This design was run with a modified .lib file in place of the original IHP SG13G2 PDK's. Gate delays, capacitances and power were changed (see the excerpt below), so these are not the results of the original IHP SG13G2. The PDK's .lef, .gds and wire RC files are unchanged.

## src/rtl/imm_ext_stage.sv

```systemverilog
// ---------------------------------------------------------------------------
// imm_ext_stage
//
// Registered immediate-extension stage of the decode pipe. Each accepted
// instruction has its opcode (instr[31:26]) decoded into an extension mode.
// The immediate field is extended on the input side. The finished
// {imm, mode, instr} entry then goes into a two-entry skid buffer, made of an
// output register plus one skid register. When the consumer stalls, nothing
// is lost or duplicated, and in_ready never depends combinationally on
// out_ready.
//
// Ports
//   clk        in   1      rising-edge clock
//   rst_n      in   1      asynchronous active-low reset
//   flush      in   1      synchronous flush (branch redirect), highest priority
//   in_valid   in   1      in_instr is valid
//   in_ready   out  1      stage can accept (state != FULL)
//   in_instr   in   XLEN   raw instruction word
//   out_valid  out  1      out_* hold a valid entry
//   out_ready  in   1      consumer accepts the out_* entry
//   out_imm    out  XLEN   extended immediate
//   out_mode   out  2      00 SIGN, 01 ZERO, 10 UPPER, 11 BRANCH
//   out_instr  out  XLEN   instruction accompanying out_imm
//   stall_cnt  out  CNT_W  saturating count of out_valid & !out_ready cycles
// ---------------------------------------------------------------------------
module imm_ext_stage #(
  parameter int XLEN     = 32,
  parameter int IMM_W    = 16,
  parameter int BR_SHIFT = 2,
  parameter int CNT_W    = 16
) (
  input  logic             clk,
  input  logic             rst_n,
  input  logic             flush,
  input  logic             in_valid,
  output logic             in_ready,
  input  logic [XLEN-1:0]  in_instr,
  output logic             out_valid,
  input  logic             out_ready,
  output logic [XLEN-1:0]  out_imm,
  output logic [1:0]       out_mode,
  output logic [XLEN-1:0]  out_instr,
  output logic [CNT_W-1:0] stall_cnt
);

  localparam logic [1:0] MODE_SIGN   = 2'b00;
  localparam logic [1:0] MODE_ZERO   = 2'b01;
  localparam logic [1:0] MODE_UPPER  = 2'b10;
  localparam logic [1:0] MODE_BRANCH = 2'b11;

  localparam logic [CNT_W-1:0] CNT_ONE = {{(CNT_W-1){1'b0}}, 1'b1};
  localparam logic [CNT_W-1:0] CNT_MAX = {CNT_W{1'b1}};

  // EMPTY: no entry, HALF: output register valid, FULL: output + skid valid
  typedef enum logic [1:0] {
    ST_EMPTY = 2'd0,
    ST_HALF  = 2'd1,
    ST_FULL  = 2'd2
  } state_t;

  state_t r_state;
  state_t w_state_next;

  // -------------------------------------------------------------------------
  // Input-side decode and extension
  // -------------------------------------------------------------------------
  logic [5:0]       w_opc;
  logic [IMM_W-1:0] w_field;
  logic [XLEN-1:0]  w_sext;
  logic [XLEN-1:0]  w_zext;
  logic [XLEN-1:0]  w_upper;
  logic [XLEN-1:0]  w_branch;
  logic [XLEN-1:0]  w_new_imm;
  logic [1:0]       w_new_mode;

  assign w_opc    = in_instr[XLEN-1 -: 6];
  assign w_field  = in_instr[IMM_W-1:0];
  assign w_sext   = {{(XLEN-IMM_W){w_field[IMM_W-1]}}, w_field};
  assign w_zext   = {{(XLEN-IMM_W){1'b0}}, w_field};
  assign w_upper  = {w_field, {(XLEN-IMM_W){1'b0}}};
  // Bits shifted past the MSB are simply dropped; the width stays XLEN.
  assign w_branch = w_sext << BR_SHIFT;

  always_comb begin
    w_new_mode = MODE_SIGN;
    w_new_imm  = w_sext;
    case (w_opc)
      6'h0C, 6'h0D, 6'h0E: begin
        w_new_mode = MODE_ZERO;
        w_new_imm  = w_zext;
      end
      6'h0F: begin
        w_new_mode = MODE_UPPER;
        w_new_imm  = w_upper;
      end
      6'h04, 6'h05: begin
        w_new_mode = MODE_BRANCH;
        w_new_imm  = w_branch;
      end
      default: begin
        w_new_mode = MODE_SIGN;
        w_new_imm  = w_sext;
      end
    endcase
  end

  // -------------------------------------------------------------------------
  // Handshake qualifiers
  // -------------------------------------------------------------------------
  logic w_in_fire;
  logic w_out_fire;

  assign w_in_fire  = in_valid & in_ready;
  assign w_out_fire = out_valid & out_ready;

  // -------------------------------------------------------------------------
  // FSM: state register
  // -------------------------------------------------------------------------
  always_ff @(posedge clk or negedge rst_n) begin
    if (!rst_n) begin
      r_state <= ST_EMPTY;
    end else begin
      r_state <= w_state_next;
    end
  end

  // -------------------------------------------------------------------------
  // FSM: next-state logic (flush overrides every transition)
  // -------------------------------------------------------------------------
  always_comb begin
    w_state_next = r_state;
    if (flush) begin
      w_state_next = ST_EMPTY;
    end else begin
      case (r_state)
        ST_EMPTY: begin
          if (w_in_fire) w_state_next = ST_HALF;
        end
        ST_HALF: begin
          if (w_in_fire && !w_out_fire)      w_state_next = ST_FULL;
          else if (!w_in_fire && w_out_fire) w_state_next = ST_EMPTY;
          else                               w_state_next = ST_HALF;
        end
        ST_FULL: begin
          if (w_out_fire) w_state_next = ST_HALF;
        end
        default: w_state_next = ST_EMPTY;
      endcase
    end
  end

  // -------------------------------------------------------------------------
  // FSM: output decode. The handshake flags come from the registered state
  // only. The load enables steer the datapath registers below.
  // -------------------------------------------------------------------------
  logic w_load_out_new;   // output register <- freshly decoded input
  logic w_load_out_skid;  // output register <- skid register
  logic w_load_skid;      // skid register   <- freshly decoded input

  always_comb begin
    in_ready        = (r_state != ST_FULL);
    out_valid       = (r_state != ST_EMPTY);
    w_load_out_new  = 1'b0;
    w_load_out_skid = 1'b0;
    w_load_skid     = 1'b0;
    if (!flush) begin
      case (r_state)
        ST_EMPTY: w_load_out_new = w_in_fire;
        ST_HALF: begin
          // If the head leaves in the same cycle, the new entry goes
          // straight to the output register. Otherwise it is parked in the
          // skid register.
          w_load_out_new = w_in_fire & w_out_fire;
          w_load_skid    = w_in_fire & ~w_out_fire;
        end
        ST_FULL:  w_load_out_skid = w_out_fire;
        default: begin
          w_load_out_new  = 1'b0;
          w_load_out_skid = 1'b0;
          w_load_skid     = 1'b0;
        end
      endcase
    end
  end

  // -------------------------------------------------------------------------
  // Datapath: output register and skid register
  // -------------------------------------------------------------------------
  logic [XLEN-1:0] r_out_imm;
  logic [1:0]      r_out_mode;
  logic [XLEN-1:0] r_out_instr;
  logic [XLEN-1:0] r_skid_imm;
  logic [1:0]      r_skid_mode;
  logic [XLEN-1:0] r_skid_instr;

  always_ff @(posedge clk or negedge rst_n) begin
    if (!rst_n) begin
      r_out_imm   <= '0;
      r_out_mode  <= MODE_SIGN;
      r_out_instr <= '0;
    end else if (w_load_out_new) begin
      r_out_imm   <= w_new_imm;
      r_out_mode  <= w_new_mode;
      r_out_instr <= in_instr;
    end else if (w_load_out_skid) begin
      r_out_imm   <= r_skid_imm;
      r_out_mode  <= r_skid_mode;
      r_out_instr <= r_skid_instr;
    end
  end

  always_ff @(posedge clk or negedge rst_n) begin
    if (!rst_n) begin
      r_skid_imm   <= '0;
      r_skid_mode  <= MODE_SIGN;
      r_skid_instr <= '0;
    end else if (w_load_skid) begin
      r_skid_imm   <= w_new_imm;
      r_skid_mode  <= w_new_mode;
      r_skid_instr <= in_instr;
    end
  end

  assign out_imm   = r_out_imm;
  assign out_mode  = r_out_mode;
  assign out_instr = r_out_instr;

  // -------------------------------------------------------------------------
  // Stall counter: counts back-pressure cycles. Flush does not affect it,
  // so the count survives branch redirects.
  // -------------------------------------------------------------------------
  logic [CNT_W-1:0] r_stall_cnt;

  always_ff @(posedge clk or negedge rst_n) begin
    if (!rst_n) begin
      r_stall_cnt <= '0;
    end else if (out_valid && !out_ready && (r_stall_cnt != CNT_MAX)) begin
      r_stall_cnt <= r_stall_cnt + CNT_ONE;
    end
  end

  assign stall_cnt = r_stall_cnt;

endmodule

```

## config.mk

```make
export PLATFORM = ihp-sg13g2
export DESIGN_NAME = imm_ext_stage
export DESIGN_NICKNAME = d
export VERILOG_FILES = /design/src/rtl/imm_ext_stage.sv
export SDC_FILE = /design/constraint.sdc
export NUM_CORES = 1
export LEC_CHECK = 0
export BUFFER_PORTS_ARGS = -buffer_cell sg13g2_buf_1
export CORE_MARGIN = 17
export CORE_UTILIZATION = 55
export DETAILED_ROUTE_END_ITERATION = 12
export LIB_FILES = /design/modified/sg13g2_stdcell_typ_1p20V_25C.lib
export PLACE_DENSITY = 0.8
export SYNTH_ARGS = -nofsm -noshare
export SYNTH_HDL_FRONTEND = slang
export SYNTH_SLANG_ARGS = --single-unit
```

## constraint.sdc

```tcl
create_clock -name clk -period 2.3 [get_ports clk]
set_input_delay 0.345 -clock clk [delete_from_list [all_inputs] [get_ports clk]]
set_output_delay 0.345 -clock clk [all_outputs]
set_load 0.03 [all_outputs]
```

## ihp-sg13g2_excerpts/config.mk

```make
# Some lines of ihp-sg13g2/config.mk
# A value set with ?= is a default, which the design's own settings replace.
export DONT_USE_CELLS += \
sg13g2_lgcp_1 \
sg13g2_sighold \
sg13g2_slgcp_1 \
sg13g2_dfrbp_2
export CORE_MARGIN ?= 17.5
export PLACE_DENSITY ?= 0.65
export MIN_ROUTING_LAYER    ?= Metal2
export MAX_ROUTING_LAYER    ?= Metal5
```

## ihp-sg13g2_excerpts/tech.lef

```lef
# Some lines of ihp-sg13g2/lef/sg13g2_tech.lef
LAYER Metal2
  TYPE ROUTING ;
  DIRECTION VERTICAL ;
  PITCH 0.48 ;
  WIDTH 0.20 ;
END Metal2
LAYER Metal3
  TYPE ROUTING ;
  DIRECTION HORIZONTAL ;
  PITCH 0.42 ;
  WIDTH 0.20 ;
END Metal3
LAYER Metal4
  TYPE ROUTING ;
  DIRECTION VERTICAL ;
  PITCH 0.48 ;
  WIDTH 0.20 ;
END Metal4
LAYER Metal5
  TYPE ROUTING ;
  DIRECTION HORIZONTAL ;
  PITCH 0.42 ;
  WIDTH 0.20 ;
END Metal5
# Some lines of ihp-sg13g2/lef/sg13g2_stdcell.lef
SITE CoreSite
  CLASS CORE ;
  SIZE 0.48 BY 3.78 ;
END CoreSite
```

## ihp-sg13g2_excerpts/setRC.tcl

```tcl
# Some lines of ihp-sg13g2/setRC.tcl
# Resistance in kohm and capacitance in pF, per um of wire. Final timing uses extracted values instead.
set_layer_rc -layer Metal2 -resistance 2.53519E-03 -capacitance 1.69121E-04
set_layer_rc -layer Metal3 -resistance 1.54329E-03 -capacitance 1.82832E-04
set_layer_rc -layer Metal4 -resistance 6.31424E-04 -capacitance 1.66454E-04
set_layer_rc -layer Metal5 -resistance 6.84051E-04 -capacitance 8.57431E-05
set_wire_rc -signal -resistance 2.07259E-03 -capacitance 1.73072E-04
set_wire_rc -clock -resistance 2.48603E-03 -capacitance 1.44812E-04
```

## ihp-sg13g2_excerpts/modified/cells.lib

```liberty
/* Modified .lib (not the original IHP SG13G2 values) */
/* An excerpt, not the whole library; the values are the modified ones that the flow read. It holds,
   for a selection of cell families, the type with the most instances after synthesis of the first
   run. It also covers part of the worst setup path after synthesis of the first run. Some of that
   path's arcs have their delay table, with only the index points near the path's slews and loads.
   Where several tables fit an arc's edges, the slowest sets its delay; tables that set no delay on
   this path are left out. The other tables are samples, cut to their first index points. Everything
   else is left out. */
/* /design/modified/sg13g2_stdcell_typ_1p20V_25C.lib (modified) */
library (sg13g2_stdcell_typ_1p20V_25C) {
  delay_model : table_lookup;
  capacitive_load_unit (1,pf);
  leakage_power_unit : "1pW";
  time_unit : "1ns";
  voltage_unit : "1V";
  nom_voltage : 1.2;
  power_lut_template (POWER_7x7ds1) {
    variable_1 : input_transition_time;
    variable_2 : total_output_net_capacitance;
  }
  lu_table_template (TIMING_DELAY_7x7ds1) {
    variable_1 : input_net_transition;
    variable_2 : total_output_net_capacitance;
  }
  power_lut_template (passive_POWER_7x1ds1) {
    variable_1 : input_transition_time;
  }
  cell (sg13g2_a22oi_1) {
    area : 10.8486;
    cell_leakage_power : 115.258;
    pin (Y) {
      direction : "output";
      function : "!((A1*A2)+(B1*B2))";
      timing () {
        related_pin : "A1";
        timing_sense : negative_unate;
        timing_type : combinational;
        cell_rise (TIMING_DELAY_7x7ds1) {
          index_1 ("0.0186, 0.0966");
          index_2 ("0.001, 0.0234");
          values ( \
            "0.0362305, 0.124318", \
            "0.0549588, 0.146634" \
          );
        }
      }
      internal_power () {
        related_pin : "B2";
        rise_power (POWER_7x7ds1) {
          index_1 ("0.0186, 0.0966");
          index_2 ("0.001, 0.0234");
          values ( \
            "0.00318318, 0.00348376", \
            "0.00285743, 0.00320561" \
          );
        }
      }
    }
    pin (A1) {
      direction : "input";
      capacitance : 0.00304154;
    }
    pin (A2) {
      direction : "input";
      capacitance : 0.00303378;
    }
    pin (B1) {
      direction : "input";
      capacitance : 0.00297711;
    }
    pin (B2) {
      direction : "input";
      capacitance : 0.00295508;
    }
  }
  cell (sg13g2_and2_1) {
    area : 9.072;
    cell_leakage_power : 107.336;
    pin (X) {
      direction : "output";
      function : "(A*B)";
      timing () {
        related_pin : "A";
        timing_sense : positive_unate;
        timing_type : combinational;
        cell_rise (TIMING_DELAY_7x7ds1) {
          index_1 ("0.0186, 0.0966, 0.174");
          index_2 ("0.001, 0.0234");
          values ( \
            "0.0430934, 0.0878033", \
            "0.0640167, 0.109359", \
            "0.0777472, 0.123627" \
          );
        }
      }
    }
    pin (A) {
      direction : "input";
      capacitance : 0.00315277;
    }
    pin (B) {
      direction : "input";
      capacitance : 0.00314479;
    }
  }
  cell (sg13g2_buf_1) {
    area : 7.2576;
    cell_leakage_power : 94.8726;
    pin (X) {
      direction : "output";
      function : "A";
    }
    pin (A) {
      direction : "input";
      capacitance : 0.00310084;
    }
  }
  cell (sg13g2_buf_2) {
    area : 9.072;
    pin (X) {
      direction : "output";
      function : "A";
      timing () {
        related_pin : "A";
        timing_sense : positive_unate;
        timing_type : combinational;
        cell_fall (TIMING_DELAY_7x7ds1) {
          index_1 ("0.0186, 0.0966");
          index_2 ("0.001, 0.0468");
          values ( \
            "0.0445648, 0.0894746", \
            "0.07105, 0.116909" \
          );
        }
      }
    }
    pin (A) {
      direction : "input";
      capacitance : 0.00358839;
    }
  }
  cell (sg13g2_dfrbpq_1) {
    area : 48.9888;
    cell_leakage_power : 484.99;
    pin (Q) {
      direction : "output";
      function : "IQ";
      timing () {
        related_pin : "CLK";
        timing_sense : non_unate;
        timing_type : rising_edge;
        cell_rise (TIMING_DELAY_7x7ds1) {
          index_1 ("0.0186, 0.0966, 0.174");
          index_2 ("0.001, 0.0234");
          values ( \
            "0.135991, 0.192754", \
            "0.168678, 0.225941", \
            "0.19101, 0.248168" \
          );
        }
      }
    }
    pin (CLK) {
      direction : "input";
      capacitance : 0.00379446;
      internal_power () {
        rise_power (passive_POWER_7x1ds1) {
          index_1 ("0.0186, 0.0966");
          values ( \
            "0.00839557, 0.00810198" \
          );
        }
      }
    }
    pin (D) {
      direction : "input";
      capacitance : 0.00194488;
    }
    pin (RESET_B) {
      direction : "input";
      capacitance : 0.00696872;
    }
    ff (IQ,IQN) {
      clear : "RESET_B'";
      clocked_on : "CLK";
      next_state : "D";
    }
  }
  cell (sg13g2_inv_1) {
    area : 5.4432;
    cell_leakage_power : 44.7323;
    pin (Y) {
      direction : "output";
      function : "!(A)";
      timing () {
        related_pin : "A";
        timing_sense : negative_unate;
        timing_type : combinational;
        cell_rise (TIMING_DELAY_7x7ds1) {
          index_1 ("0.0186, 0.0966, 0.174");
          index_2 ("0.001, 0.0234");
          values ( \
            "0.0154235, 0.0636727", \
            "0.0298751, 0.0955342", \
            "0.0370945, 0.120773" \
          );
        }
      }
    }
    pin (A) {
      direction : "input";
      capacitance : 0.00384238;
    }
  }
  cell (sg13g2_mux2_1) {
    area : 18.144;
    cell_leakage_power : 197.071;
    pin (X) {
      direction : "output";
      function : "(!S*A0)+(S*A1)";
      timing () {
        related_pin : "A0";
        timing_sense : positive_unate;
        timing_type : combinational;
        cell_rise (TIMING_DELAY_7x7ds1) {
          index_1 ("0.0186, 0.0966, 0.174");
          index_2 ("0.001, 0.0234");
          values ( \
            "0.0552114, 0.104564", \
            "0.0800298, 0.129615", \
            "0.0969185, 0.147128" \
          );
        }
      }
    }
    pin (A0) {
      direction : "input";
      capacitance : 0.00283616;
    }
    pin (A1) {
      direction : "input";
      capacitance : 0.0029423;
    }
    pin (S) {
      direction : "input";
      capacitance : 0.00515132;
    }
  }
  cell (sg13g2_nand3_1) {
    area : 9.072;
    cell_leakage_power : 40.9769;
    pin (Y) {
      direction : "output";
      function : "!(A*B*C)";
      timing () {
        related_pin : "A";
        timing_sense : negative_unate;
        timing_type : combinational;
        cell_rise (TIMING_DELAY_7x7ds1) {
          index_1 ("0.0186, 0.0966");
          index_2 ("0.001, 0.0234, 0.039");
          values ( \
            "0.0158835, 0.0554201, 0.0822281", \
            "0.0305624, 0.0820682, 0.109738" \
          );
        }
      }
    }
    pin (A) {
      direction : "input";
      capacitance : 0.00305256;
    }
    pin (B) {
      direction : "input";
      capacitance : 0.00319006;
    }
    pin (C) {
      direction : "input";
      capacitance : 0.00315792;
    }
  }
  cell (sg13g2_nor4_1) {
    area : 10.8864;
    cell_leakage_power : 99.7618;
    pin (Y) {
      direction : "output";
      function : "!(A+B+C+D)";
      timing () {
        related_pin : "B";
        timing_sense : negative_unate;
        timing_type : combinational;
        cell_rise (TIMING_DELAY_7x7ds1) {
          index_1 ("0.0186, 0.0966");
          index_2 ("0.001, 0.0234, 0.039");
          values ( \
            "0.114302, 0.38915, 0.57789", \
            "0.140116, 0.41623, 0.605586" \
          );
        }
      }
    }
    pin (A) {
      direction : "input";
      capacitance : 0.00415158;
    }
    pin (B) {
      direction : "input";
      capacitance : 0.00417417;
    }
    pin (C) {
      direction : "input";
      capacitance : 0.00413154;
    }
    pin (D) {
      direction : "input";
      capacitance : 0.0039373;
    }
  }
  cell (sg13g2_o21ai_1) {
    area : 9.072;
    cell_leakage_power : 63.32;
    pin (Y) {
      direction : "output";
      function : "!((A1+A2)*B1)";
      timing () {
        related_pin : "A2";
        timing_sense : negative_unate;
        timing_type : combinational;
        cell_fall (TIMING_DELAY_7x7ds1) {
          index_1 ("0.174, 0.3294");
          index_2 ("0.001, 0.0234");
          values ( \
            "0.0504318, 0.132427", \
            "0.0605022, 0.16362" \
          );
        }
      }
      timing () {
        related_pin : "B1";
        timing_sense : negative_unate;
        timing_type : combinational;
        when : "(!A1 * A2)";
        cell_rise (TIMING_DELAY_7x7ds1) {
          index_1 ("0.0186, 0.0966");
          index_2 ("0.001, 0.0234");
          values ( \
            "0.0175616, 0.0695882", \
            "0.0334946, 0.0986615" \
          );
        }
      }
      internal_power () {
        related_pin : "B1";
        rise_power (POWER_7x7ds1) {
          index_1 ("0.0186, 0.0966, 0.174");
          index_2 ("0.001, 0.0234, 0.039");
          values ( \
            "0.00138091, 0.00179967, 0.00179346", \
            "0.00125586, 0.00160722, 0.00163899", \
            "0.00137676, 0.00148926, 0.00160045" \
          );
        }
      }
    }
    pin (A1) {
      direction : "input";
      capacitance : 0.00468645;
    }
    pin (A2) {
      direction : "input";
      capacitance : 0.00464343;
    }
    pin (B1) {
      direction : "input";
      capacitance : 0.00446139;
    }
  }
  cell (sg13g2_or2_1) {
    area : 9.072;
    pin (X) {
      direction : "output";
      function : "(A+B)";
      timing () {
        related_pin : "A";
        timing_sense : positive_unate;
        timing_type : combinational;
        cell_fall (TIMING_DELAY_7x7ds1) {
          index_1 ("0.0186, 0.0966");
          index_2 ("0.001, 0.0234");
          values ( \
            "0.0769645, 0.130622", \
            "0.101333, 0.155673" \
          );
        }
      }
    }
    pin (A) {
      direction : "input";
      capacitance : 0.00320937;
    }
    pin (B) {
      direction : "input";
      capacitance : 0.00298626;
    }
  }
  cell (sg13g2_or3_1) {
    area : 12.7008;
    cell_leakage_power : 106.073;
    pin (X) {
      direction : "output";
      function : "(A+B+C)";
    }
    pin (A) {
      direction : "input";
      capacitance : 0.0033725;
    }
    pin (B) {
      direction : "input";
      capacitance : 0.00328592;
    }
    pin (C) {
      direction : "input";
      capacitance : 0.003124;
    }
  }
  cell (sg13g2_xnor2_1) {
    area : 14.5152;
    cell_leakage_power : 103.227;
    pin (Y) {
      direction : "output";
      function : "!(A^B)";
      timing () {
        related_pin : "A";
        timing_sense : non_unate;
        timing_type : combinational;
        cell_rise (TIMING_DELAY_7x7ds1) {
          index_1 ("0.0186, 0.0966, 0.174");
          index_2 ("0.001, 0.0234, 0.039");
          values ( \
            "0.0331816, 0.113713, 0.168572", \
            "0.0499821, 0.133336, 0.188416", \
            "0.0604188, 0.150284, 0.20584" \
          );
        }
      }
    }
    pin (A) {
      direction : "input";
      capacitance : 0.00635262;
    }
    pin (B) {
      direction : "input";
      capacitance : 0.00574979;
    }
  }
}
```

Results with the modified .lib:
# Cells and area after synthesis of the first run, for the excerpt's cell types
[synth_cell_usage] lib_cell="dfrbpq_1" n=150 total_area_um2=7348.3
[synth_cell_usage] lib_cell="o21ai_1" n=132 total_area_um2=1197.5
[synth_cell_usage] lib_cell="inv_1" n=80 total_area_um2=435.5
[synth_cell_usage] lib_cell="a22oi_1" n=57 total_area_um2=618.4
[synth_cell_usage] lib_cell="nand3_1" n=56 total_area_um2=508.0
[synth_cell_usage] lib_cell="buf_1" n=39 total_area_um2=283.0
[synth_cell_usage] lib_cell="mux2_1" n=27 total_area_um2=489.9
[synth_cell_usage] lib_cell="nor4_1" n=17 total_area_um2=185.1
[synth_cell_usage] lib_cell="buf_2" n=14 total_area_um2=127.0
[synth_cell_usage] lib_cell="xnor2_1" n=6 total_area_um2=87.1
[synth_cell_usage] lib_cell="and2_1" n=4 total_area_um2=36.3
[synth_cell_usage] lib_cell="or3_1" n=2 total_area_um2=25.4
[synth_cell_usage] lib_cell="or2_1" n=2 total_area_um2=18.1
[synth_cell_usage] lib_cell="other types (17)" n=134 total_area_um2=1224.7
[synth_cell_usage] lib_cell="total" n=720 total_area_um2=12584.3

# Cell delays on the worst setup path before layout of the first run
# OpenSTA, ideal clock, no wires.
[synth_launch] path_kind="input-to-reg" port_arrival_ns=0.3450
[synth_path_arcs] lib_cell="or2_1" pins="A->X" edge_in_out="fall->fall" input_transition_ns=0.0000 fanout=1 output_load_pF=0.0035 arc_delay_ns=0.0772 out_arrival_ns=0.4222
[synth_path_arcs] lib_cell="buf_2" pins="A->X" edge_in_out="fall->fall" input_transition_ns=0.0242 fanout=9 output_load_pF=0.0409 arc_delay_ns=0.0856 out_arrival_ns=0.5078
[synth_path_arcs] lib_cell="buf_2" pins="A->X" edge_in_out="fall->fall" input_transition_ns=0.0536 fanout=10 output_load_pF=0.0418 arc_delay_ns=0.0969 out_arrival_ns=0.6047
[synth_path_arcs] lib_cell="nor4_1" pins="B->Y" edge_in_out="fall->rise" input_transition_ns=0.0549 fanout=2 output_load_pF=0.0098 arc_delay_ns=0.2346 out_arrival_ns=0.8393
[synth_path_arcs] lib_cell="o21ai_1" pins="A2->Y" edge_in_out="rise->fall" input_transition_ns=0.2344 fanout=1 output_load_pF=0.0043 arc_delay_ns=0.0678 out_arrival_ns=0.9071
[synth_path_arcs] lib_cell="o21ai_1" pins="B1->Y" edge_in_out="fall->rise" input_transition_ns=0.0419 fanout=1 output_load_pF=0.0019 arc_delay_ns=0.0246 out_arrival_ns=0.9318
[synth_path_end] arrival_time_ns=0.9318 required_time_ns=2.1920 slack_ns=1.2602

Results with the modified .lib:
==> metrics.txt, run 1 <==
# TYPE chip_impl_metric gauge
chip_impl_metric{name="worst_setup_hold_path_clk_slew",unit="ns"} 0.02
chip_impl_metric{name="drt_first_pass_iters",unit=""} 5
chip_impl_metric{name="grt.metal4_usage",unit="%"} 0.5094
chip_impl_metric{name="pwr-share-seq",unit="%"} 48.9
chip_impl_metric{name="synthesis.nets",unit=""} 757
chip_impl_metric{name="placement.setup.worst_slack",unit="ns"} 0.7728
chip_impl_info{name="gr-max-usage-layer",value="Metal2"} 1
chip_impl_metric{name="utilization",unit="%"} 68.74
chip_impl_metric{name="cpPeakStageDelay",unit="ns"} 0.25
chip_impl_metric{name="finalNetCount",unit=""} 970
chip_impl_metric{name="worstMarginPinSlew",unit="ns"} 0.3950
chip_impl_metric{name="fanout_violations",unit=""} 1
chip_impl_info{name="critical_path_class",value="flop to flop"} 1
chip_impl_metric{name="groute.usage.overall",unit="%"} 10.71
chip_impl_metric{name="start_util",unit="%"} 56.65
chip_impl_info{name="outcome",value="finished, violations left"} 1
chip_impl_metric{name="avgSynthCellArea",unit="um^2"} 17.48
chip_impl_metric{name="worst_ep_arrival_time",unit="ns"} 1.63
chip_impl_metric{name="place_inst",unit=""} 882
chip_impl_metric{name="final.hold.worst_slack",unit="ns"} 0.1984
chip_impl_metric{name="p_leak",unit="nW"} 326.4
chip_impl_metric{name="ctsHtreeMaxLevel",unit=""} 5
chip_impl_metric{name="die_w",unit="um"} 185.3
chip_impl_metric{name="routed-via-count",unit=""} 6277
chip_impl_metric{name="metal2_usage",unit="%"} 28.07
chip_impl_metric{name="tns",unit="ns"} 0
chip_impl_metric{name="p_switching",unit="mW"} 2.082
chip_impl_metric{name="ant_nets",unit=""} 0
chip_impl_metric{name="gp_congestion",unit=""} 0.5120
chip_impl_metric{name="hold_viol_final",unit=""} 0
chip_impl_info{name="cell_repeated_most_along_the_worst_path",value="buf_1"} 1
chip_impl_metric{name="core-area",unit="um^2"} 22220
chip_impl_metric{name="post-layout-total-power",unit="mW"} 7.062
chip_impl_metric{name="p_sw_share",unit="%"} 29.48
chip_impl_metric{name="number_of_warnings_reported_in_the_yosys_synthesis_log",unit=""} 1
chip_impl_metric{name="vdd_drop_max",unit="mV"} 5.488
chip_impl_metric{name="pwr_density_cell",unit="nW/um^2"} 462.3
chip_impl_metric{name="cap_violations",unit=""} 0
chip_impl_info{name="timing.critical_path.cells",value="nor2b_2, inv_1, nor2_2, buf_1, buf_1, o21ai_1, a22oi_1"} 1
chip_impl_metric{name="timing.critical_path.required",unit="ns"} 2.48
chip_impl_info{name="holdCritStartpoint",value="in_instr[19]"} 1
chip_impl_metric{name="ctsHoldBuffers",unit=""} 0
chip_impl_metric{name="period_minus_slack",unit="ns"} 1.458
chip_impl_metric{name="via_per_inst",unit=""} 6.671
chip_impl_metric{name="fin_cells",unit=""} 941
chip_impl_metric{name="clock_sink_count",unit=""} 150
chip_impl_info{name="hold_path.class",value="primary input to flop"} 1
chip_impl_metric{name="grt_pass1_wl",unit="mm"} 42.75
chip_impl_metric{name="tap-cell-count",unit=""} 0
chip_impl_info{name="start_kind",value="flop"} 1
chip_impl_info{name="crit_path_max_delay_cell_type",value="nor2b_2"} 1
chip_impl_metric{name="route.final.wire_length",unit="mm"} 27.32
chip_impl_metric{name="final_clock_skew",unit="ns"} 0.01931
chip_impl_metric{name="clock_power_share",unit="%"} 37.0
chip_impl_metric{name="pin_count_of_the_biggest_net_entering_global_routing",unit=""} 17
chip_impl_metric{name="clock_path_buffers",unit=""} 3
chip_impl_metric{name="placedInstanceArea",unit="um^2"} 13720
chip_impl_metric{name="report.final.setup_viol",unit=""} 0
chip_impl_metric{name="syn_area",unit="um^2"} 12590
chip_impl_metric{name="yosysSeqAreaShare",unit="%"} 58.39
chip_impl_info{name="failed_checks",value="fanout limit"} 1
chip_impl_metric{name="period_share",unit="%"} 63.38
chip_impl_metric{name="area_growth_from_synthesis_to_layout",unit="%"} 21.35
chip_impl_metric{name="layout_setup_ws",unit="ns"} 0.8423
chip_impl_metric{name="io_buffers",unit=""} 120
chip_impl_info{name="worstSetupEndpointType",value="flop"} 1
chip_impl_metric{name="n_antenna_cell",unit=""} 0
chip_impl_metric{name="relSlewSlack",unit="%"} 84.24
chip_impl_info{name="regToRegStartpoint",value="r_state[1]"} 1
chip_impl_metric{name="fp.dieArea",unit="um^2"} 34330
chip_impl_metric{name="r2r_cells",unit=""} 7
chip_impl_metric{name="timing_max_transition_violations_final",unit=""} 0
chip_impl_metric{name="number_of_antenna_violations_at_the_first_check_in_global_routing",unit=""} 0
chip_impl_metric{name="rrSetupSlack",unit="ns"} 0.84
chip_impl_metric{name="clk-insertion-delay-late",unit="ns"} 0.30
chip_impl_metric{name="row_count",unit=""} 39
chip_impl_info{name="clock-root-buffer",value="buf_8"} 1
chip_impl_metric{name="cts_buffers",unit=""} 49
chip_impl_metric{name="netlist_instances",unit=""} 720
chip_impl_metric{name="final_layout_size_suffix_gt1_share",unit="%"} 5.632
chip_impl_info{name="grt_setup_unrepaired",value="false"} 1
chip_impl_metric{name="p_int",unit="mW"} 4.980
chip_impl_info{name="whs_endpoint",value="r_skid_instr[19]"} 1
chip_impl_metric{name="largest_fanout_on_the_critical_path",unit=""} 8
chip_impl_metric{name="wire_per_inst",unit="um"} 29.03
chip_impl_metric{name="synth.ff_latch_count",unit=""} 150
chip_impl_info{name="tritoncts_clock_tree",value="done"} 1
chip_impl_info{name="worstReg2RegEnd",value="out_imm[7]"} 1
chip_impl_metric{name="starting_drt_drc_count",unit=""} 462
chip_impl_metric{name="max_freq",unit="MHz"} 686.0
chip_impl_metric{name="post_cts_resize_count",unit=""} 0
chip_impl_metric{name="drc_viols",unit=""} 0
chip_impl_metric{name="global_route.overflow_total",unit=""} 0
chip_impl_metric{name="synthDistinctLibCells",unit=""} 30
chip_impl_metric{name="power.share.combinational",unit="%"} 14.1
chip_impl_metric{name="worstHoldPathCells",unit=""} 2
chip_impl_metric{name="finalInstanceArea",unit="um^2"} 15270
chip_impl_metric{name="cts.repair_timing.setup_buffer_count",unit=""} 0
chip_impl_metric{name="detailedPlacementHpwl",unit="mm"} 20.69
chip_impl_metric{name="die_h",unit="um"} 185.3
chip_impl_metric{name="io-pin-count",unit=""} 121
chip_impl_metric{name="first_global_vias",unit=""} 6266
chip_impl_metric{name="global_route_metal3_utilization",unit="%"} 15.66
[flip-flops by register name, indices dropped and copies added, names as in the netlist]
| name | count |
|---|---|
| out_imm | 32 |
| out_instr | 32 |
| r_skid_imm | 32 |
| r_skid_instr | 32 |
| stall_cnt | 16 |
| out_mode | 2 |
| r_skid_mode | 2 |
| r_state | 2 |
[kinds of logic (layout without fill, tap and decap cells)]
group	after synthesis	count (layout)	synth area share, %
flops	150	150	58.39
xor+xnor	8	8	0.9227
compound gates	232	232	17.69
mux	27	27	3.893
simple gates	167	167	12.04
buf+inv	136	357	7.065
[layer usage]
metal,up-vias,wire length [um]
Metal5,-,0
Metal4,0,1403
Metal3,258,11680
Metal2,2941,14230
Metal1,3078,-
[power by group through the flow]
| stage | registers, mW | logic, mW | clock network (mW) |
|---|---|---|---|
| 2_1_floorplan | 3.63 | 0.437 | 0 |
| 3_3_place_gp | 3.45 | 0.962 | 0 |
| 3_5_place_dp | 3.47 | 0.992 | 0 |
| 4_1_cts | 3.46 | 1.00 | 2.63 |
| 5_1_grt | 3.50 | 1.09 | 2.75 |
| 6_report | 3.45 | 0.994 | 2.61 |
[synth_stat cells]
| cell type | instances | share of area (%) |
|---|---|---|
| xor2_1 | 2 | 0.23 |
| nor2_1 | 11 | 0.63 |
| a21o_1 | 4 | 0.40 |
| inv_1 | 80 | 3.5 |
| buf_1 | 39 | 2.2 |
| buf_4 | 3 | 0.35 |
| xnor2_1 | 6 | 0.69 |
| nor2b_2 | 1 | 0.10 |
| or2_1 | 2 | 0.14 |
| and4_1 | 1 | 0.12 |
| nand3_1 | 56 | 4.0 |
| nand2b_1 | 4 | 0.29 |
| and3_1 | 2 | 0.20 |
| nor2b_1 | 4 | 0.29 |
| mux2_1 | 27 | 3.9 |
| nand3b_1 | 4 | 0.40 |
| nor3_2 | 2 | 0.26 |
| nor4_1 | 17 | 1.5 |
| a21oi_1 | 38 | 2.7 |
| nor2_2 | 1 | 0.087 |
| and2_1 | 4 | 0.29 |
| o21ai_1 | 132 | 9.5 |
| dfrbpq_1 | 150 | 58 |
| a22oi_1 | 57 | 4.9 |
| buf_2 | 14 | 1.0 |
| nand4_1 | 6 | 0.52 |
| or3_1 | 2 | 0.20 |
| nor3_1 | 8 | 0.58 |
| a221oi_1 | 1 | 0.12 |
| nand2_1 | 42 | 2.4 |
[placed cells by master, fill, tap and decap left out, drive strengths merged, types with 4 or more instances in the layout]
cell type  synthesis  final
and2               4      4
nor2b              5      5
nand4              6      6
nand3             56     56
a21oi             38     38
nor4              17     17
nand3b             4      4
buf               56    267
xnor2              6      6
nor2              12     12
inv               80     90
a22oi             57     57
o21ai            132    132
nand2b             4      4
mux2              27     27
a21o               4      4
nor3              10     10
nand2             42     42
dfrbpq           150    150
[worst max-delay path: cells and delay by family, from the launching register on]
kind	cells	cell delay, ns
AOI/OAI and AO/OA	2	0.13
buffers and inverters	3	0.52
DFF	1	0.20
and+or+nand+nor	2	0.47
[how the worst max path moves through the flow]
stage	cells past startpoint	slack, ns	end	startpoint
final	7	0.84	out_imm[7]	r_state[1]
after global routing	7	0.70	out_imm[9]	r_state[1]
after CTS	7	0.88	out_imm[7]	r_state[1]
after detailed placement	9	0.77	r_skid_imm[26]	out_ready
after global placement	9	0.80	r_skid_imm[22]	out_ready
after floorplan	6	1.26	r_skid_imm[23]	in_instr[30]
[final cells by class]
type | count | area (um^2)
clock buffers | 49 | 1504
inverters | 80 | 435.5
repair buffers | 218 | 1582
clock inverters | 10 | 54.43
multi-input cells | 434 | 4349
fillers | 1024 | 6946
flip-flops and latches | 150 | 7348
Power figures use the tool's default switching activity.
==> run 2: changes to the inputs <==
--- a/config.mk
+++ b/config.mk
@@ -7,10 +7,10 @@
 export LEC_CHECK = 0
 export BUFFER_PORTS_ARGS = -buffer_cell sg13g2_buf_1
 export CORE_MARGIN = 17
-export CORE_UTILIZATION = 55
+export CORE_UTILIZATION = 51
 export DETAILED_ROUTE_END_ITERATION = 12
 export LIB_FILES = /design/modified/sg13g2_stdcell_typ_1p20V_25C.lib
-export PLACE_DENSITY = 0.8
+export PLACE_DENSITY = 0.78
 export SYNTH_ARGS = -nofsm -noshare
 export SYNTH_HDL_FRONTEND = slang
 export SYNTH_SLANG_ARGS = --single-unit
==> constraint.sdc (replaced) <==
create_clock -name clk -period 1.3 [get_ports clk]
set_input_delay 0.195 -clock clk [delete_from_list [all_inputs] [get_ports clk]]
set_output_delay 0.195 -clock clk [all_outputs]
set_load 0.03 [all_outputs]
Results with the modified .lib:
==> run 2 against run 1 <==
The run still ends with fanout limit unresolved; clock power rose by 77%; largest cell class unchanged; register-to-register slack got worse by 0.60 ns; critical path type unchanged; clock skew fell by 0.014 ns; flip-flop and latch count did not move; critical endpoint is now r_skid_instr[12]; worst setup slack got worse by 0.60 ns; non-clock buffer count rose by 21.
==> metrics.txt, run 2 (same netlist as run 1, synthesis figures left out) <==
# TYPE chip_impl_metric gauge
chip_impl_metric{name="timing.critical_path.required",unit="ns"} 1.48
chip_impl_metric{name="drt_first_pass_iters",unit=""} 4
chip_impl_info{name="start_kind",value="flop"} 1
chip_impl_metric{name="p_leak",unit="nW"} 379.0
chip_impl_metric{name="p_sw_share",unit="%"} 29.32
chip_impl_metric{name="first_global_vias",unit=""} 6101
chip_impl_info{name="worstSetupEndpointType",value="flop"} 1
chip_impl_metric{name="largest_fanout_on_the_critical_path",unit=""} 8
chip_impl_metric{name="vdd_drop_max",unit="mV"} 14.00
chip_impl_info{name="grt_setup_unrepaired",value="false"} 1
chip_impl_metric{name="ctsHtreeMaxLevel",unit=""} 5
chip_impl_metric{name="cts.repair_timing.setup_buffer_count",unit=""} 0
chip_impl_metric{name="worst_setup_hold_path_clk_slew",unit="ns"} 0.02
chip_impl_metric{name="detailedPlacementHpwl",unit="mm"} 20.34
chip_impl_metric{name="post_cts_resize_count",unit=""} 0
chip_impl_metric{name="pwr_density_cell",unit="nW/um^2"} 802.0
chip_impl_metric{name="period_share",unit="%"} 81.03
chip_impl_metric{name="report.final.setup_viol",unit=""} 0
chip_impl_metric{name="tap-cell-count",unit=""} 0
chip_impl_info{name="clock-root-buffer",value="buf_8"} 1
chip_impl_info{name="mostFrequentLayoutCells",value="203 x buf_1, 150 x dfrbpq_1, 132 x o21ai_1"} 1
chip_impl_metric{name="io-pin-count",unit=""} 121
chip_impl_metric{name="routed-via-count",unit=""} 6129
chip_impl_info{name="hold_path.class",value="primary input to flop"} 1
chip_impl_metric{name="tns",unit="ns"} 0
chip_impl_metric{name="post-layout-total-power",unit="mW"} 12.49
chip_impl_metric{name="fin_cells",unit=""} 962
chip_impl_metric{name="ant_nets",unit=""} 0
chip_impl_metric{name="start_util",unit="%"} 51.90
chip_impl_metric{name="timing_max_transition_violations_final",unit=""} 0
chip_impl_info{name="outcome",value="finished, violations left"} 1
chip_impl_metric{name="clk-insertion-delay-late",unit="ns"} 0.29
chip_impl_metric{name="period_minus_slack",unit="ns"} 1.053
chip_impl_metric{name="via_per_inst",unit=""} 6.371
chip_impl_metric{name="worstMarginPinSlew",unit="ns"} 0.3052
chip_impl_metric{name="hold_viol_final",unit=""} 0
chip_impl_metric{name="io_buffers",unit=""} 120
chip_impl_metric{name="finalInstanceArea",unit="um^2"} 15570
chip_impl_metric{name="max_freq",unit="MHz"} 949.4
chip_impl_metric{name="gp_congestion",unit=""} 0.5222
chip_impl_metric{name="starting_drt_drc_count",unit=""} 323
chip_impl_metric{name="ctsHoldBuffers",unit=""} 0
chip_impl_metric{name="die_h",unit="um"} 191.1
chip_impl_metric{name="number_of_antenna_violations_at_the_first_check_in_global_routing",unit=""} 0
chip_impl_metric{name="die_w",unit="um"} 191.1
chip_impl_metric{name="grt_pass1_wl",unit="mm"} 42.34
chip_impl_info{name="critical_path_class",value="flop to flop"} 1
chip_impl_metric{name="clock_sink_count",unit=""} 150
chip_impl_metric{name="core-area",unit="um^2"} 24250
chip_impl_metric{name="relSlewSlack",unit="%"} 87.83
chip_impl_metric{name="pin_count_of_the_biggest_net_entering_global_routing",unit=""} 17
chip_impl_metric{name="cts_buffers",unit=""} 49
chip_impl_metric{name="route.final.wire_length",unit="mm"} 27.40
chip_impl_metric{name="finalNetCount",unit=""} 991
chip_impl_info{name="failed_checks",value="fanout limit"} 1
chip_impl_metric{name="power.share.combinational",unit="%"} 14.2
chip_impl_info{name="tritoncts_clock_tree",value="done"} 1
chip_impl_metric{name="worst_ep_arrival_time",unit="ns"} 1.23
chip_impl_metric{name="placedInstanceArea",unit="um^2"} 14010
chip_impl_metric{name="fanout_violations",unit=""} 1
chip_impl_metric{name="drc_viols",unit=""} 0
chip_impl_metric{name="final_layout_size_suffix_gt1_share",unit="%"} 9.252
chip_impl_metric{name="fp.dieArea",unit="um^2"} 36520
chip_impl_metric{name="groute.usage.overall",unit="%"} 10.04
chip_impl_metric{name="p_switching",unit="mW"} 3.662
chip_impl_metric{name="row_count",unit=""} 41
chip_impl_metric{name="place_inst",unit=""} 903
chip_impl_metric{name="n_antenna_cell",unit=""} 0
chip_impl_metric{name="layout.filler_cells",unit=""} 1187
chip_impl_metric{name="clock_path_buffers",unit=""} 3
chip_impl_metric{name="pwr-share-seq",unit="%"} 48.9
chip_impl_metric{name="p_int",unit="mW"} 8.827
chip_impl_metric{name="cap_violations",unit=""} 0
chip_impl_metric{name="final_clock_skew",unit="ns"} 0.005172
chip_impl_info{name="layout.cells.most_common",value="buf_1"} 1
chip_impl_metric{name="clock_power_share",unit="%"} 36.9
chip_impl_metric{name="wire_per_inst",unit="um"} 28.48
chip_impl_metric{name="area_growth_from_synthesis_to_layout",unit="%"} 23.73
chip_impl_metric{name="global_route.overflow_total",unit=""} 0
chip_impl_metric{name="final.hold.worst_slack",unit="ns"} 0.05435
[run 2: path summary, 6_finish.rpt]
check                                      start          endpoint  slack, ns  depth (start not counted)
worst max-delay path                  r_state[0]  r_skid_instr[12]       0.25                          6
worst min-delay path                in_instr[20]  r_skid_instr[20]       0.05                          2
worst max register to register        r_state[0]  r_skid_instr[12]       0.25                          6
worst min register to register  r_skid_instr[13]  r_skid_instr[13]       0.23                          2
max in group asynchronous                  rst_n     out_instr[23]       0.60                          5
min in group asynchronous                  rst_n  r_skid_instr[10]       0.20                          1
[run 2: critical path: stages (launching register included)]
cell and delay [ns]:
dfrbpq_1 0.22, nor2b_1 0.17, nand3b_1 0.19, buf_4 0.12
buf_2 0.07, buf_1 0.11, o21ai_1 0.07
[run 2: metrics by stage]
stage | utilization (%) | setup WS, ns
finish | 64.22 | 0.2467
global route | 64.22 | 0.1484
CTS | 64.22 | 0.2274
detailed placement | 57.79 | 0.1818
global placement | 57.73 | 0.2125
floorplan | - | 0.3668
[run 2: power by group through the flow]
stage               clock network, mW  logic (mW)  registers, mW
floorplan                           0       0.773           6.43
global placement                    0        1.74           6.10
detailed placement                  0        1.77           6.13
CTS                              4.63        1.79           6.11
global route                     4.83        1.95           6.19
finish                           4.61        1.77           6.11
[run 2: final cells by class]
type                            count  area (um^2)  area share [%]
Clock buffer                       49         1504           9.659
Sequential cell                   150         7348           47.19
Inverter                           80        435.5           2.796
Multi-Input combinational cell    434         4349           27.93
Timing Repair Buffer              239         1882           12.08
Clock inverter                     10        54.43          0.3495
[run 2: routing by layer]
layer   vias to the layer above  share of wire [%]  track usage (%)  wire length, um
Metal1                     3121                  -                -                -
Metal2                     2835                 52            25.42            14120
Metal3                      169                 44            15.79            12160
Metal4                        4                4.0                0             1083
Metal5                        -               0.13                0               36
==> run 3: changes to the inputs <==
--- a/config.mk
+++ b/config.mk
@@ -5,12 +5,13 @@
 export SDC_FILE = /design/constraint.sdc
 export NUM_CORES = 1
 export LEC_CHECK = 0
+export ABC_AREA = 1
 export BUFFER_PORTS_ARGS = -buffer_cell sg13g2_buf_1
 export CORE_MARGIN = 17
-export CORE_UTILIZATION = 51
+export CORE_UTILIZATION = 55
 export DETAILED_ROUTE_END_ITERATION = 12
 export LIB_FILES = /design/modified/sg13g2_stdcell_typ_1p20V_25C.lib
-export PLACE_DENSITY = 0.78
+export PLACE_DENSITY = 0.8
 export SYNTH_ARGS = -nofsm -noshare
 export SYNTH_HDL_FRONTEND = slang
 export SYNTH_SLANG_ARGS = --single-unit
==> constraint.sdc (replaced) <==
create_clock -name clk -period 1 [get_ports clk]
set_input_delay 0.15 -clock clk [delete_from_list [all_inputs] [get_ports clk]]
set_output_delay 0.15 -clock clk [all_outputs]
set_load 0.03 [all_outputs]
Results with the modified .lib:
==> run 3 against run 2 <==
The run ends with fanout limit, setup timing unresolved; routed wire length down 0.61%; clock power up 30%; critical path depth up 9; flip-flop and latch count unchanged; die area down 5.3%; register-to-register slack worse by 0.38 ns; clock skew up 0.0076 ns; worst setup slack worse by 0.38 ns; largest power group unchanged.
==> metrics.txt, run 3 <==
# TYPE chip_impl_metric gauge
chip_impl_info{name="outcome",value="finished, violations left"} 1
chip_impl_info{name="failed_checks",value="fanout limit, setup timing"} 1
chip_impl_metric{name="synthDistinctLibCells",unit=""} 22
chip_impl_info{name="clock-root-buffer",value="buf_8"} 1
chip_impl_metric{name="grt_pass1_wl",unit="mm"} 42.48
chip_impl_metric{name="worstHoldPathCells",unit=""} 3
chip_impl_metric{name="relSlewSlack",unit="%"} 90.30
chip_impl_metric{name="fp.dieArea",unit="um^2"} 34570
chip_impl_metric{name="p_leak",unit="nW"} 316.5
chip_impl_metric{name="timing_max_transition_violations_final",unit=""} 0
chip_impl_metric{name="starting_drt_drc_count",unit=""} 459
chip_impl_metric{name="tap-cell-count",unit=""} 0
chip_impl_metric{name="ctsHtreeMaxLevel",unit=""} 5
chip_impl_info{name="tritoncts_clock_tree",value="done"} 1
chip_impl_info{name="worstReg2RegEnd",value="stall_cnt[9]"} 1
chip_impl_metric{name="power.share.combinational",unit="%"} 16.5
chip_impl_metric{name="finalInstanceArea",unit="um^2"} 16430
chip_impl_metric{name="syn_area",unit="um^2"} 12700
chip_impl_info{name="synthDominantAreaCellType",value="dfrbpq_1"} 1
chip_impl_metric{name="rrSetupSlack",unit="ns"} -0.14
chip_impl_metric{name="final_layout_size_suffix_gt1_share",unit="%"} 13.24
chip_impl_metric{name="groute.usage.overall",unit="%"} 10.54
chip_impl_metric{name="synth.ff_latch_count",unit=""} 150
chip_impl_metric{name="post_synth_mux_area_share",unit="%"} 2.287
chip_impl_info{name="cell_repeated_most_along_the_worst_path",value="buf_1"} 1
chip_impl_metric{name="period_minus_slack",unit="ns"} 1.136
chip_impl_info{name="hold_path.class",value="primary input to flop"} 1
chip_impl_metric{name="cpPeakStageDelay",unit="ns"} 0.16
chip_impl_metric{name="vdd_drop_max",unit="mV"} 30.78
chip_impl_metric{name="row_count",unit=""} 39
chip_impl_metric{name="worst_ep_arrival_time",unit="ns"} 1.33
chip_impl_metric{name="n_antenna_cell",unit=""} 0
chip_impl_info{name="timing.critical_path.cells",value="nand3_1, inv_2, nand4_1, inv_2, nand4_1, buf_1, buf_1, buf_1, buf_1, buf_1, buf_1, buf_1, xnor2_1, nand3_1, nand2_2"} 1
chip_impl_metric{name="route.final.wire_length",unit="mm"} 27.23
chip_impl_metric{name="pin_count_of_the_biggest_net_entering_global_routing",unit=""} 17
chip_impl_metric{name="drt_first_pass_iters",unit=""} 4
chip_impl_metric{name="cap_violations",unit=""} 0
chip_impl_metric{name="via_per_inst",unit=""} 5.973
chip_impl_metric{name="wire_per_inst",unit="um"} 25.21
chip_impl_metric{name="layout_setup_ws",unit="ns"} -0.1362
chip_impl_metric{name="routed-via-count",unit=""} 6451
chip_impl_metric{name="start_util",unit="%"} 56.96
chip_impl_metric{name="clock_power_share",unit="%"} 35.2
chip_impl_metric{name="area_growth_from_synthesis_to_layout",unit="%"} 29.41
chip_impl_metric{name="die_h",unit="um"} 185.9
chip_impl_metric{name="placedInstanceArea",unit="um^2"} 14390
chip_impl_metric{name="r2r_cells",unit=""} 15
chip_impl_metric{name="io-pin-count",unit=""} 121
chip_impl_info{name="synth.area.top_cells",value="dfrbpq_1 58%, nand2_1 10%, o21ai_1 8.1%"} 1
chip_impl_info{name="dominant_cell_by_count_in_the_synthesized_netlist",value="nand2_1"} 1
chip_impl_metric{name="avgSynthCellArea",unit="um^2"} 16.30
chip_impl_info{name="grt_setup_unrepaired",value="true"} 1
chip_impl_metric{name="io_buffers",unit=""} 120
chip_impl_info{name="holdCritStartpoint",value="in_instr[26]"} 1
chip_impl_metric{name="clock_sink_count",unit=""} 150
chip_impl_metric{name="hold_viol_final",unit=""} 0
chip_impl_metric{name="sequential_cell_area",unit="um^2"} 7354
chip_impl_info{name="whs_endpoint",value="r_skid_instr[26]"} 1
chip_impl_metric{name="pwr_density_cell",unit="nW/um^2"} 1039
chip_impl_info{name="layout.cells.most_common",value="buf_1"} 1
chip_impl_metric{name="synth-xor-area-share",unit="%"} 1.372
chip_impl_metric{name="max_freq",unit="MHz"} 880.2
chip_impl_metric{name="netlist_instances",unit=""} 779
chip_impl_info{name="worstSetupEndpointType",value="flop"} 1
chip_impl_metric{name="timing.critical_path.required",unit="ns"} 1.19
chip_impl_info{name="regToRegStartpoint",value="stall_cnt[2]"} 1
chip_impl_metric{name="largest_fanout_on_the_critical_path",unit=""} 2
chip_impl_metric{name="clk-insertion-delay-late",unit="ns"} 0.30
chip_impl_info{name="crit_path_max_delay_cell_type",value="dfrbpq_2"} 1
chip_impl_metric{name="worst_setup_hold_path_clk_slew",unit="ns"} 0.02
chip_impl_metric{name="synthesis.nets",unit=""} 816
chip_impl_metric{name="ant_nets",unit=""} 0
chip_impl_metric{name="fin_cells",unit=""} 1080
chip_impl_metric{name="multi_input_area",unit="um^2"} 4451
chip_impl_metric{name="p_switching",unit="mW"} 5.096
chip_impl_metric{name="final.hold.worst_slack",unit="ns"} 0.008192
chip_impl_metric{name="place_inst",unit=""} 981
chip_impl_info{name="mostFrequentLayoutCells",value="217 x buf_1, 175 x nand2_1, 147 x dfrbpq_1"} 1
chip_impl_metric{name="yosys.area.top_type_share",unit="%"} 57.89
chip_impl_metric{name="synth-compound-area-share",unit="%"} 13.93
chip_impl_info{name="critical_path_class",value="flop to flop"} 1
chip_impl_metric{name="core-area",unit="um^2"} 22290
chip_impl_metric{name="global_route.overflow_total",unit=""} 0
chip_impl_metric{name="clock_path_buffers",unit=""} 3
chip_impl_metric{name="cts_buffers",unit=""} 49
chip_impl_metric{name="die_w",unit="um"} 185.9
chip_impl_metric{name="report.final.setup_viol",unit=""} 16
chip_impl_metric{name="worstMarginPinSlew",unit="ns"} 0.2433
chip_impl_metric{name="number_of_antenna_violations_at_the_first_check_in_global_routing",unit=""} 0
chip_impl_metric{name="number_of_warnings_reported_in_the_yosys_synthesis_log",unit=""} 1
chip_impl_metric{name="layout.filler_cells",unit=""} 912
chip_impl_metric{name="final_clock_skew",unit="ns"} 0.01280
chip_impl_info{name="postSynth.topFlopCell",value="dfrbpq_1"} 1
chip_impl_metric{name="synth-simple-area-share",unit="%"} 17.24
chip_impl_metric{name="p_int",unit="mW"} 11.98
chip_impl_info{name="synth_commonest_cells",value="181 x nand2_1, 150 x dfrbpq_1, 113 x o21ai_1"} 1
chip_impl_metric{name="yosysSeqAreaShare",unit="%"} 57.89
chip_impl_metric{name="period_share",unit="%"} 113.6
chip_impl_metric{name="detailedPlacementHpwl",unit="mm"} 19.69
chip_impl_info{name="start_kind",value="flop"} 1
chip_impl_metric{name="pwr-share-seq",unit="%"} 48.3
chip_impl_metric{name="first_global_vias",unit=""} 6458
chip_impl_metric{name="gp_congestion",unit=""} 0.5127
chip_impl_info{name="synth_comb_area_leader",value="simple AND/OR/NAND/NOR gates"} 1
chip_impl_metric{name="fanout_violations",unit=""} 1
chip_impl_metric{name="placement.setup.worst_slack",unit="ns"} -0.07456
chip_impl_metric{name="p_sw_share",unit="%"} 29.84
chip_impl_metric{name="finalNetCount",unit=""} 1108
chip_impl_metric{name="drc_viols",unit=""} 0
==> run 3: changes by cell type in the layout (fill, tap and decap cells not counted), moves of 11 or more <==
cell           before  now
a21o_1              4   31
a21oi_1            38   17
a22oi_1            57   18
buf_1             203  217
buf_2              26   41
dlygate4sd3_1       0   14
inv_1              90  106
mux2_1             27   16
nand2_1            42  175
nand2_2             0   27
nand3_1            56   40
nor4_1             17    0
o21ai_1           132  113
==> run 3: critical path, delay by kind of cell (launching register included) <==
| kind | cells | cell delay [ns] |
|---|---|---|
| simple gates | 5 | 0.38 |
| buf+inv | 9 | 0.46 |
| flops | 1 | 0.16 |
| xor+xnor | 1 | 0.06 |
==> run 3: worst max-delay path by stage <==
stage          slack [ns]  cells past startpoint    startpoint             to
3_5_place_dp        -0.07                     14  stall_cnt[2]   stall_cnt[1]
6_report            -0.14                     15  stall_cnt[2]   stall_cnt[9]
2_1_floorplan       -0.13                     14  stall_cnt[0]  stall_cnt[12]
4_1_cts             -0.06                     14  stall_cnt[0]  stall_cnt[11]
3_3_place_gp        -0.05                     14  stall_cnt[2]   stall_cnt[2]
5_1_grt             -0.25                     14  stall_cnt[2]  stall_cnt[11]
==> run 3: cells by family after synthesis <==
| family | after synthesis |
|---|---|
| AOI/OAI and AO/OA | 179 |
| DFF | 150 |
| xor gates and xnor gates | 12 |
| and+or+nand+nor | 275 |
| muxes | 16 |
| buffers and inverters | 147 |
==> run 3: power groups by stage <==
stage | combinational (mW) | clock, mW | sequential (mW)
after CTS | 2.79 | 6.02 | 8.24
after global placement | 2.65 | 0 | 8.22
after detailed placement | 2.70 | 0 | 8.26
final | 2.81 | 6.01 | 8.25
after floorplan | 1.18 | 0 | 8.75
after global routing | 3.08 | 6.31 | 8.35
==> run 3: final cells by class <==
class | count | area share [%]
sequential | 150 | 44.76
clock inverter | 10 | 0.3313
clock buffer | 50 | 9.199
multi-input combinational | 482 | 27.09
inverter | 101 | 3.401
timing repair buffer | 287 | 15.22
==> run 3: through the flow <==
stage	utilization, %	power [mW]	TNS (ns)
2_1_floorplan	-	9.927	-1.524
4_1_cts	73.38	17.06	-0.7911
6_report	73.71	17.08	-1.788
5_1_grt	73.71	17.74	-3.677
3_5_place_dp	64.54	10.96	-0.9111
3_3_place_gp	64.54	10.88	-0.5967
==> run 3: repair_timing <==
item,in CTS,in global routing
endpoints found under the setup margin,21,63
setup buffers,23,6
pin swaps,1,3
resized for setup,5,16
hold buffers,14,0
hold endpoints to repair,14,0
==> run 3: per-layer routing <==
| metal | GRT usage [%] | up-vias | wire length, um |
|---|---|---|---|
| Metal1 | - | 3242 | - |
| Metal2 | 27.25 | 2997 | 14600 |
| Metal3 | 15.95 | 212 | 11570 |
| Metal4 | 0.2066 | 0 | 1064 |
| Metal5 | 0 | - | 0 |
